<file path="config.mk">
export PLATFORM = ihp-sg13g2
export DESIGN_NAME = gpu_sram_arbiter
export DESIGN_NICKNAME = d
export VERILOG_FILES = /design/src/rtl/gpu_sram_arbiter.sv
export SDC_FILE = /design/constraint.sdc
export NUM_CORES = 1
export LEC_CHECK = 0
export BUFFER_PORTS_ARGS = -buffer_cell sg13g2_buf_4
export CORE_ASPECT_RATIO = 0.75
export CORE_MARGIN = 30
export CORE_UTILIZATION = 50
export CTS_BUF_LIST = sg13g2_buf_8
export DETAILED_ROUTE_END_ITERATION = 16
export PLACE_DENSITY_LB_ADDON = 0.25
export SLEW_MARGIN = 20
export SYNTH_ARGS = -nofsm -noshare
export SYNTH_HDL_FRONTEND = slang
export SYNTH_SLANG_ARGS = --single-unit
export TNS_END_PERCENT = 1
</file>
<file path="constraint.sdc">
create_clock -name I_CLK -period 1.5 [get_ports I_CLK]
set_input_delay 0.225 -clock I_CLK [delete_from_list [all_inputs] [get_ports I_CLK]]
set_output_delay 0.225 -clock I_CLK [all_outputs]
set_load 0.02 [all_outputs]
</file>
<file path="src/rtl/gpu_sram_arbiter.sv">
`default_nettype none
// ============================================================================
// Module      : gpu_sram_arbiter
// Description : Round-robin arbiter sharing the GPU SRAM port between the
//               clear/fill engine (port 0) and the raster engine (port 1).
//               Grants only during blanking, issues pipelined writes and
//               two-cycle reads, and drops addresses outside the frame.
// Revision    : 1.0 - initial release
// ============================================================================
module gpu_sram_arbiter #(
  parameter int ADDR_W   = 18,
  parameter int DATA_W   = 16,
  parameter int MAX_ADDR = 255999
) (
  input  logic              I_CLK,
  input  logic              I_RST_N,
  input  logic              I_VIDEO_ON,
  // requester 0: clear/fill engine
  input  logic              I_R0_VALID,
  input  logic              I_R0_WE,
  input  logic [ADDR_W-1:0] I_R0_ADDR,
  input  logic [DATA_W-1:0] I_R0_DATA,
  output logic              O_R0_READY,
  // requester 1: line/triangle raster engine
  input  logic              I_R1_VALID,
  input  logic              I_R1_WE,
  input  logic [ADDR_W-1:0] I_R1_ADDR,
  input  logic [DATA_W-1:0] I_R1_DATA,
  output logic              O_R1_READY,
  // read return
  output logic              O_RD_VALID,
  output logic              O_RD_ID,
  output logic [DATA_W-1:0] O_RD_DATA,
  // SRAM side
  input  logic [DATA_W-1:0] I_GPU_DATA,
  output logic [ADDR_W-1:0] O_GPU_ADDR,
  output logic [DATA_W-1:0] O_GPU_DATA,
  output logic              O_GPU_WRITE,
  output logic              O_GPU_READ,
  // status
  output logic [7:0]        O_DROP_CNT,
  output logic              O_BUSY
);

  localparam logic [ADDR_W-1:0] C_MAX_ADDR = ADDR_W'(MAX_ADDR);
  localparam logic [7:0]        C_DROP_SAT = 8'hFF;

  typedef enum logic [1:0] {
    ST_RUN        = 2'd0,
    ST_RD_ISSUE   = 2'd1,
    ST_RD_CAPTURE = 2'd2
  } state_t;

  state_t              r_state;
  state_t              w_state_next;

  // last port that transferred; the other port wins the next tie
  logic                r_last;

  logic                w_can_accept;
  logic                w_r0_ready;
  logic                w_r1_ready;
  logic                w_xfer0;
  logic                w_xfer1;
  logic                w_xfer;
  logic                w_sel_port;
  logic                w_sel_we;
  logic [ADDR_W-1:0]   w_sel_addr;
  logic [DATA_W-1:0]   w_sel_data;
  logic                w_in_range;

  // outstanding read bookkeeping
  logic                r_rd_port;
  logic                r_rd_drop;

  // output registers
  logic [ADDR_W-1:0]   r_gpu_addr;
  logic [DATA_W-1:0]   r_gpu_data;
  logic                r_gpu_write;
  logic                r_gpu_read;
  logic                r_rd_valid;
  logic                r_rd_id;
  logic [DATA_W-1:0]   r_rd_data;
  logic [7:0]          r_drop_cnt;

  // State register
  always_ff @(posedge I_CLK) begin
    if (!I_RST_N) begin
      r_state <= ST_RUN;
    end else begin
      r_state <= w_state_next;
    end
  end

  // Readiness, grant selection and next-state decode
  always_comb begin
    w_state_next = r_state;
    w_can_accept = I_RST_N & (r_state == ST_RUN) & ~I_VIDEO_ON;
    // readies are mutually exclusive when both ports are valid
    w_r0_ready   = w_can_accept & (~I_R1_VALID | r_last);
    w_r1_ready   = w_can_accept & (~I_R0_VALID | ~r_last);
    w_xfer0      = I_R0_VALID & w_r0_ready;
    w_xfer1      = I_R1_VALID & w_r1_ready;
    w_xfer       = w_xfer0 | w_xfer1;
    w_sel_port   = w_xfer1;
    w_sel_we     = w_xfer1 ? I_R1_WE   : I_R0_WE;
    w_sel_addr   = w_xfer1 ? I_R1_ADDR : I_R0_ADDR;
    w_sel_data   = w_xfer1 ? I_R1_DATA : I_R0_DATA;
    w_in_range   = (w_sel_addr <= C_MAX_ADDR);

    case (r_state)
      ST_RUN: begin
        // every accepted read, in range or dropped, walks the read pipeline
        if (w_xfer && !w_sel_we) begin
          w_state_next = ST_RD_ISSUE;
        end
      end
      ST_RD_ISSUE:   w_state_next = ST_RD_CAPTURE;
      ST_RD_CAPTURE: w_state_next = ST_RUN;
      default:       w_state_next = ST_RUN;
    endcase
  end

  // Round-robin history: remember who was served last
  always_ff @(posedge I_CLK) begin
    if (!I_RST_N) begin
      r_last <= 1'b1;
    end else if (w_xfer) begin
      r_last <= w_sel_port;
    end
  end

  // SRAM command registers: strobes pulse for one cycle after a transfer
  always_ff @(posedge I_CLK) begin
    if (!I_RST_N) begin
      r_gpu_addr  <= '0;
      r_gpu_data  <= '0;
      r_gpu_write <= 1'b0;
      r_gpu_read  <= 1'b0;
    end else begin
      r_gpu_write <= w_xfer & w_sel_we & w_in_range;
      r_gpu_read  <= w_xfer & ~w_sel_we & w_in_range;
      // address/data only move for a real access; they hold when idle
      if (w_xfer && w_in_range) begin
        r_gpu_addr <= w_sel_addr;
        if (w_sel_we) begin
          r_gpu_data <= w_sel_data;
        end
      end
    end
  end

  // Capture which port owns the outstanding read and whether it was dropped
  always_ff @(posedge I_CLK) begin
    if (!I_RST_N) begin
      r_rd_port <= 1'b0;
      r_rd_drop <= 1'b0;
    end else if (w_xfer && !w_sel_we) begin
      r_rd_port <= w_sel_port;
      r_rd_drop <= ~w_in_range;
    end
  end

  // Read return: data sampled from SRAM at the end of RD_CAPTURE
  always_ff @(posedge I_CLK) begin
    if (!I_RST_N) begin
      r_rd_valid <= 1'b0;
      r_rd_id    <= 1'b0;
      r_rd_data  <= '0;
    end else begin
      r_rd_valid <= (r_state == ST_RD_CAPTURE);
      if (r_state == ST_RD_CAPTURE) begin
        r_rd_id   <= r_rd_port;
        r_rd_data <= r_rd_drop ? '0 : I_GPU_DATA;
      end
    end
  end

  // Saturating count of out-of-range requests
  always_ff @(posedge I_CLK) begin
    if (!I_RST_N) begin
      r_drop_cnt <= 8'h00;
    end else if (w_xfer && !w_in_range && (r_drop_cnt != C_DROP_SAT)) begin
      r_drop_cnt <= r_drop_cnt + 8'h01;
    end
  end

  assign O_R0_READY  = w_r0_ready;
  assign O_R1_READY  = w_r1_ready;
  assign O_GPU_ADDR  = r_gpu_addr;
  assign O_GPU_DATA  = r_gpu_data;
  assign O_GPU_WRITE = r_gpu_write;
  assign O_GPU_READ  = r_gpu_read;
  assign O_RD_VALID  = r_rd_valid;
  assign O_RD_ID     = r_rd_id;
  assign O_RD_DATA   = r_rd_data;
  assign O_DROP_CNT  = r_drop_cnt;
  assign O_BUSY      = (r_state != ST_RUN);

endmodule
`default_nettype wire

</file>
Word-level counts from Yosys, hierarchy flattened
Index checks and enable logic that the tools add are counted.

storage, ports and cells
  output and inout port bits = 65
  logic and storage cells = 52
  register bits after elaboration = 67

cells by class
  reduce and logical (&&, ||, !) cells = 9
  bitwise operators = 19
  muxes and demuxes = 6
  $lt $le $gt $ge = 1
  add/subtract/negate cells = 1
  equality and inequality tests = 4

operators by type and width
  operator                                                 count
  2-to-1 mux 16 bit                                        2
  less-or-equal comparator 18 bit (second input constant)  1
  2-to-1 mux 18 bit                                        1
  AND 1 bit                                                10
  adder 8 x 1 -> 8 bit (second input constant)             1
  != test 8 bit (second input constant)                    1
  NOT 1 bit                                                6
  logical AND 1 bit                                        4
  one-hot mux 2 bit (2 select lines)                       1
  bitwise OR 1 bit                                         3
  equality test 2 x 1 -> 1 bit (second input constant)     1
  equality test 2 bit (second input constant)              1
  zero test 1 bit                                          2
  zero test 2 bit                                          1
  2-to-1 mux 2 bit                                         1
  != test 2 x 1 -> 1 bit (second input constant)           1
  AND reduction 2 bit                                      1
  nonzero test 2 bit                                       1
  2-to-1 mux 1 bit                                         1

Longest topological paths before layout
Gate-level depths: netlist (run 1).

  depth in word-level cells = 10
  gate-level depth with buffers = 8
  depth with buffers taken out = 5

Worst setup path before layout (run 1)
No wires, ideal clock.

  kind = input to register
  from = input I_VIDEO_ON
  to = register r_gpu_addr[0] (netlist: O_GPU_ADDR[0])
  setup slack = 206 ps
  arrival time = 1,156 ps
  stages = 7
  buffers on the path = 2
  library setup time = 138 ps
  path through = or2_1 -> or4_1 -> buf_4 -> mux2_1 -> nand2_2 -> buf_2 -> a221oi_1

on the way
  word-level cells in the longest chain between the ends = 7

ends and longest elaborated chain
  item                             line  text
  start: declaration               17    input logic I_VIDEO_ON,
  NOT 1 bit (*)                    98    w_can_accept = I_RST_N & (r_state == ST_RUN) & ~I_VIDEO_ON;
  AND 1 bit (*)                    98
  AND 1 bit                        101   w_r1_ready = w_can_accept & (~I_R0_VALID | ~r_last);
  AND 1 bit                        103   w_xfer1 = I_R1_VALID & w_r1_ready;
  2-to-1 mux 18 bit                107   w_sel_addr = w_xfer1 ? I_R1_ADDR : I_R0_ADDR;
  less-or-equal comparator 18 bit  109   w_in_range = (w_sel_addr <= C_MAX_ADDR);
  logical AND 1 bit                144   if (w_xfer && w_in_range) begin
  end signal: assignment           145   r_gpu_addr <= w_sel_addr;
  end: declaration                 77    logic [ADDR_W-1:0] r_gpu_addr;

Mark *: on every way between the ends. The rest lies on a longest branch, timed or not.
A chain may end at the register's enable or synchronous reset.

Worst setup path in the final report (run 1)
  from = register r_state[1]
  to = register r_gpu_data[12] (netlist: O_GPU_DATA[12])

on the way
  word-level cells in the longest chain between the ends = 9

ends and longest elaborated chain
  item                                  line  text
  start: declaration                    54    state_t r_state;
  start signal: assignment              91    r_state <= w_state_next;
  zero test 2 bit (*)                   98
  AND 1 bit (*) (2 in series)           98
  AND 1 bit                             101
  AND 1 bit                             103
  2-to-1 mux 18 bit                     107
  less-or-equal comparator 18 bit       109
  logical AND 1 bit                     144
  AND reduction 2 bit (no source line)  n/a
  end signal: assignment                147   r_gpu_data <= w_sel_data;
  end: declaration                      78    logic [DATA_W-1:0] r_gpu_data;

Marks and branches as above.

==> results of run 1 <==
stage by stage:
| stage | std cells | setup WS, ps | hold WS (ps) | area (µm²) | utilization |
|---|---|---|---|---|---|
| 3_5_place_dp | 595 | -32.2 | 282 | 8960 | 0.745 |
| 2_1_floorplan | 425 | 206 | 267 | 6570 | - |
| 4_1_cts | 625 | 27.8 | 161 | 9430 | 0.785 |
| 3_3_place_gp | 595 | 63.0 | 283 | 8960 | 0.745 |
| 6_report | 626 | 24.9 | 176 | 9450 | 0.786 |
| 5_1_grt | 626 | -75.7 | 149 | 9450 | 0.786 |
cells by family after synthesis:
| group | Yosys count | synth area share |
|---|---|---|
| buffers and inverters | 73 | 0.0801 |
| DFF | 67 | 0.539 |
| AOI/OAI and AO/OA | 81 | 0.136 |
| and+or+nand+nor | 111 | 0.166 |
| other | 1 | 0.00119 |
| muxes | 26 | 0.0774 |
cell usage after synthesis:
master,instances
a21o_1,1
a21oi_1,25
a221oi_1,11
a22oi_1,17
and2_1,10
and4_1,1
buf_1,17
buf_2,4
buf_4,3
buf_8,1
dfrbpq_1,67
inv_1,48
mux2_1,26
nand2_1,8
nand2_2,1
nand2b_1,1
nand2b_2,1
nand3_1,5
nand4_1,7
nor2_1,23
nor2b_1,19
nor3_1,18
nor3_2,1
nor4_1,2
o21ai_1,27
or2_1,7
or3_1,6
or4_1,1
tiehi,1
flip-flops by register name (all words and copies together), names as in the netlist, 2 cells and up:
name	cells
O_DROP_CNT	8
O_GPU_ADDR	18
O_GPU_DATA	16
O_RD_DATA	16
r_state	2
how the worst max path moves through the flow:
stage | startpoint | endpoint | slack [ps] | cells after the start
CTS | r_state[1] | O_GPU_DATA[13] | 30 | 7
detailed placement | I_RST_N | O_GPU_DATA[13] | -30 | 8
floorplan | I_VIDEO_ON | O_GPU_ADDR[0] | 210 | 7
global route | r_state[1] | O_GPU_DATA[12] | -80 | 8
global placement | I_VIDEO_ON | O_GPU_DATA[11] | 60 | 8
finish | r_state[1] | O_GPU_DATA[12] | 20 | 8
layer usage:
metal	track usage	vias to the layer above
Metal5	0	-
Metal4	0	2
Metal3	0.122	73
Metal2	0.210	1474
Metal1	-	1729
worst max-delay path, delay by kind of cell (launching register included):
family | cells | cell delay, ps
compound gates | 1 | 160
buf+inv | 3 | 350
simple gates | 4 | 640
flops | 1 | 190
area by class of cell:
type,instances,area [µm²]
clock buffer,17,401
clock inverter,13,70.8
fill,497,2570
inverter,48,261
multi-input combinational,218,2320
sequential,67,3280
tie,67,486
timing repair buffer,196,2630
what timing repair did:
item / 4_1_cts / 5_1_grt
gates resized for setup: 0 / 2
endpoints found under the setup margin: 0 / 25
setup buffers: 0 / 1
hold buffers: 0 / 0
power by group through the flow:
| stage | Sequential, mW | Combinational (mW) | Clock (mW) |
|---|---|---|---|
| floorplan | 2.58 | 0.160 | 0 |
| global placement | 2.55 | 0.459 | 0 |
| detailed placement | 2.55 | 0.473 | 0 |
| CTS | 2.53 | 0.475 | 1.40 |
| global route | 2.53 | 0.515 | 1.48 |
| finish | 2.53 | 0.476 | 1.38 |
==> qor.txt, run 1 <==
Initial Util: 0.507
peak supply drop: 4.78 mV
post-route antenna net violation count: 0
cell repeated most along the worst path: buf_1
Int Power: 3.61 mW
drt pass-1 iters: 4
total grt overflow: 0
vias in the first global route: 3419
CORE AREA: 12000 µm²
R2R Setup Slk: 20 ps
synth top area cells: dfrbpq_1 (54%), mux2_1 (7.7%), inv_1 (4.3%)
total track usage: 0.0801
number of failing hold endpoints at the final stage: 0
Sequential Power Share: 0.576
DR WL Metal3: 7320 µm
Pleak: 243 nW
Clock Latency Late Sink: 220 ps
Routability Congestion: 0.591
min Tclk post-route: 1480 ps
switch share: 0.176
Comb pwr share: 0.109
flip-flop and latch count after synthesis: 67
yosys warns: 1
cell area after synthesis: 6090 µm²
final setup vio count: 0
I/O Pins: 156
wire per inst: 27.9 µm
most frequent cells in the layout: buf_4 (159), dfrbpq_1 (67), tiehi (67)
mean post-synth cell area: 17.0 µm²
clock power share: 0.315
fraction of the cycle the final worst path needs: 0.983
Pins Over Slew Limit: 0
Hold Crit Start: I_GPU_DATA[13]
crit-path cells: nand2b_2 > buf_1 > nor4_1 > a22oi_1 > buf_4 > buf_1 > nor2b_1 > nor3_1
length of routed Metal4 wiring: 414 µm
largest net degree at the start of global routing: 17
CP required: 1580 ps
cts bufs inserted: 17
row count: 25
die span in x: 187 µm
DR DRC count: 0
ant diodes: 0
WL Metal2: 9710 µm
Fmax: 0.678 GHz
CP Launch Type: flop
max-fanout violation count: 1
CP arrival: 1560 ps
CP max-delay cell: nor4_1
Power Dens Cells: 464 nW/µm²
clk slew on worst S/H paths: 30 ps
initial antenna violation count: 0
worst r2r path cells: 8
H-tree Lvls: 4
CP max FO: 7
DRT iter0 DRCs: 203
Max-slew headroom: 0.872
CTS Buffer Depth: 2
uppermost layer routed: Metal5
Sum Neg Setup Slack: 0 ps
CTS tree: done
run status: finished with violations
Yosys top cell by area: dfrbpq_1
Pwr Total: 4.38 mW
Clock Tree Root: buf_8
Switching Power: 770 µW
area delta synth->final: 55.1%
failing checks: fanout limit
Mapped Cells: 359
CP endpoint kind: flop
Synth top area share: 0.539
worst-margin pin slew: 322 ps
routed wire length: 17500 µm
Die Area: 29200 µm²
Worst Skew: 2.70 ps
Port Buf Inserts: 155
sequential area share after synthesis: 0.539
Reg-to-Reg Start: r_state[1]
critical setup path kind: reg -> reg
Yosys cell types: 29
Detailed Place HPWL: 14800 µm
via count: 3278
Final Net Count: 706
Via density: 5.24
Hold Crit Depth: 3
ratio of cells with drive above 1 in the final layout: 0.297
tap cells: 0
Worst Hold Path EP: O_RD_DATA[13]
most common cell after layout, fill and taps aside: buf_4
global-route wire length before repair: 25600 µm
Critical Path Max Stage Delay: 290 ps
worst hold path class: in -> reg
max cap viols: 0
total clock sinks: 67
Die Y: 156 µm
Crit Reg-Reg Endpoint: O_GPU_DATA[12]
No activity file was read; power rests on OpenSTA's default activity.
==> run 2: changes to the inputs <==
--- a/config.mk
+++ b/config.mk
@@ -6,9 +6,11 @@
 export NUM_CORES = 1
 export LEC_CHECK = 0
 export BUFFER_PORTS_ARGS = -buffer_cell sg13g2_buf_4
+export CELL_PAD_IN_SITES_DETAIL_PLACEMENT = 0
+export CELL_PAD_IN_SITES_GLOBAL_PLACEMENT = 1
 export CORE_ASPECT_RATIO = 0.75
 export CORE_MARGIN = 30
-export CORE_UTILIZATION = 50
+export CORE_UTILIZATION = 38
 export CTS_BUF_LIST = sg13g2_buf_8
 export DETAILED_ROUTE_END_ITERATION = 16
 export PLACE_DENSITY_LB_ADDON = 0.25
==> run 2 against run 1 <==
  * The run still ends with fanout limit unresolved
  * Critical path depth unchanged
  * First-iteration DRC count down 39%
  * Clock power about the same
  * Maximum frequency up 6.0%
  * Final cell count up 1.3%
  * Utilization down 17 points
  * Sequential share of layout area down 0.11 points
  * Largest power group unchanged
  * Via count down 2.7%
==> qor.txt, run 2 (synthesis results as in run 1) <==
clk slew on worst S/H paths: 30 ps (about the same)
post-route antenna net violation count: 0 (unchanged)
run status: finished with violations
Pins Over Slew Limit: 0 (unchanged)
Final Net Count: 714 (+1.1%)
worst-margin pin slew: 335 ps (+12.7 ps)
ant diodes: 0 (unchanged)
CTS tree: done
CP arrival: 1470 ps (-90 ps)
row count: 28 (+12%)
Port Buf Inserts: 155 (unchanged)
Fmax: 0.719 GHz (+6.0%)
switch share: 0.174 (-0.00164)
clock power share: 0.315 (about the same)
WL Metal2: 8590 µm (-12%)
Initial Util: 0.395 (-0.112)
fin util: 0.614 (-0.172)
total grt overflow: 0 (unchanged)
final setup vio count: 0 (unchanged)
drt pass-1 iters: 4 (unchanged)
Comb pwr share: 0.107 (-0.002)
most common cell after layout, fill and taps aside: buf_4
placed insts: 601 (+1.0%)
Sum Neg Setup Slack: 0 ps (unchanged)
Pleak: 441 nW (+82%)
total track usage: 0.0654 (-0.0148)
Int Power: 3.61 mW (about the same)
DR DRC count: 0 (unchanged)
Max-slew headroom: 0.866 (-0.00505)
Pwr Total: 4.37 mW (-0.24%)
min Tclk post-route: 1390 ps (-84.0 ps)
CP Launch Point: r_state[1]
crit-path cells: nand2b_2 > or4_1 > buf_2 > buf_8 > buf_1 > mux2_1 > nor2_1 > nor3_1
CP endpoint kind: flop
area delta synth->final: 55.6%
peak supply drop: 7.33 mV (+54%)
Clock Tree Root: buf_8
R2R Setup Slk: 110 ps (+80 ps)
cts bufs inserted: 17 (unchanged)
fraction of the cycle the final worst path needs: 0.927 (-0.0560)
Hold Crit Start: I_GPU_DATA[15]
Hold-fix buffers, CTS: 0 (unchanged)
most frequent cells in the layout: buf_4 (157), dfrbpq_1 (67), tiehi (67)
critical setup path kind: reg -> reg
vias in the first global route: 3523 (+3.0%)
total clock sinks: 67 (unchanged)
Clock Latency Late Sink: 220 ps (about the same)
Power Dens Cells: 461 nW/µm² (-0.55%)
Largest register FFs: 18 (unchanged)
Switching Power: 761 µW (-1.2%)
placed cell areas: 8980 µm² (+0.26%)
die span in x: 206 µm (+10%)
tap cells: 0 (unchanged)
via count: 3188 (-2.7%)
Via density: 5.03 (-4.0%)
Critical Path Max Stage Delay: 240 ps (-50 ps)
Reg-to-Reg Start: r_state[1]
Routability Congestion: 0.560 (-5.2%)
WP buf/inv: 3 (unchanged)
ratio of cells with drive above 1 in the final layout: 0.290 (-0.00690)
H-tree Lvls: 4 (unchanged)
CTS Buffer Depth: 2 (unchanged)
CORE AREA: 15400 µm² (+28%)
global-route wire length before repair: 25100 µm (-1.8%)
Non-Filler Cell Area, Final: 9480 µm² (+0.31%)
Sequential Power Share: 0.578 (+0.002)
number of failing hold endpoints at the final stage: 0 (unchanged)
DRT iter0 DRCs: 124 (-39%)
DR WL Metal3: 8390 µm (+15%)
CP max FO: 8 (+1)
length of routed Metal4 wiring: 46 µm (-89%)
failing checks: fanout limit
Die Area: 35000 µm² (+20%)
unrepaired setup endpoints after global routing: no
I/O Pins: 156 (unchanged)
largest net degree at the start of global routing: 17 (unchanged)
Die Y: 170 µm (+9.0%)
Crit path max-delay family: simple AND/OR/NAND/NOR gates
setup ws final: 109 ps (+84.0 ps)
worst hold path class: in -> reg
initial antenna violation count: 0 (unchanged)
CP required: 1580 ps (about the same)
max cap viols: 0 (unchanged)
wire per inst: 26.8 µm (-3.8%)
max-fanout violation count: 1 (unchanged)
CP Launch Type: flop
CP max-delay cell: or4_1
WHS: 176 ps (+0.400 ps)
non-filler instance count after layout: 634 (+1.3%)
Detailed Place HPWL: 14600 µm (-1.4%)
Place WS: 22.7 ps (+54.8 ps)
routed wire length: 17000 µm (-2.5%)
Worst Skew: 4.71 ps (+2.01 ps)
run 2: worst paths after layout:
| path | endpoint | depth (start not counted) |
|---|---|---|
| max | O_GPU_DATA[11] | 8 |
| min | O_RD_DATA[15] | 3 |
| max reg2reg | O_GPU_DATA[11] | 8 |
| min reg2reg | O_GPU_ADDR[13] | 2 |
run 2: cell type report:
type | instances | area, µm²
inverter | 48 | 261
fill | 826 | 5970
multi-input combinational | 218 | 2320
sequential | 67 | 3280
clock inverter | 13 | 70.8
tie | 67 | 486
timing repair buffer | 204 | 2660
clock buffer | 17 | 401
run 2: power by group through the flow:
stage | clock (mW) | combinational [mW] | sequential [mW]
after global placement | 0 | 0.464 | 2.55
after global routing | 1.48 | 0.512 | 2.53
after CTS | 1.41 | 0.472 | 2.53
after detailed placement | 0 | 0.469 | 2.55
final | 1.38 | 0.470 | 2.53
after floorplan | 0 | 0.160 | 2.58
run 2: metal layers:
metal   vias up  global-route usage  share of wire
Metal1     1752                   -              -
Metal2     1422               0.149           0.50
Metal3       14               0.115           0.49
Metal4        0                   0         0.0027
Metal5        -                   0              0
run 2: worst reg2reg max path: stages (launching register included):
cell      delay [ps]
dfrbpq_1         190
nand2b_2         160
or4_1            240
buf_2            120
buf_8             90
buf_1            140
mux2_1           170
nor2_1            40
nor3_1           100
run 2: timing repair:
item | 4_1_cts | 5_1_grt
setup endpoints to repair | 0 | 2
resized for setup | 0 | 1
setup buffers | 0 | 3
endpoints found under the hold margin | 0 | 0
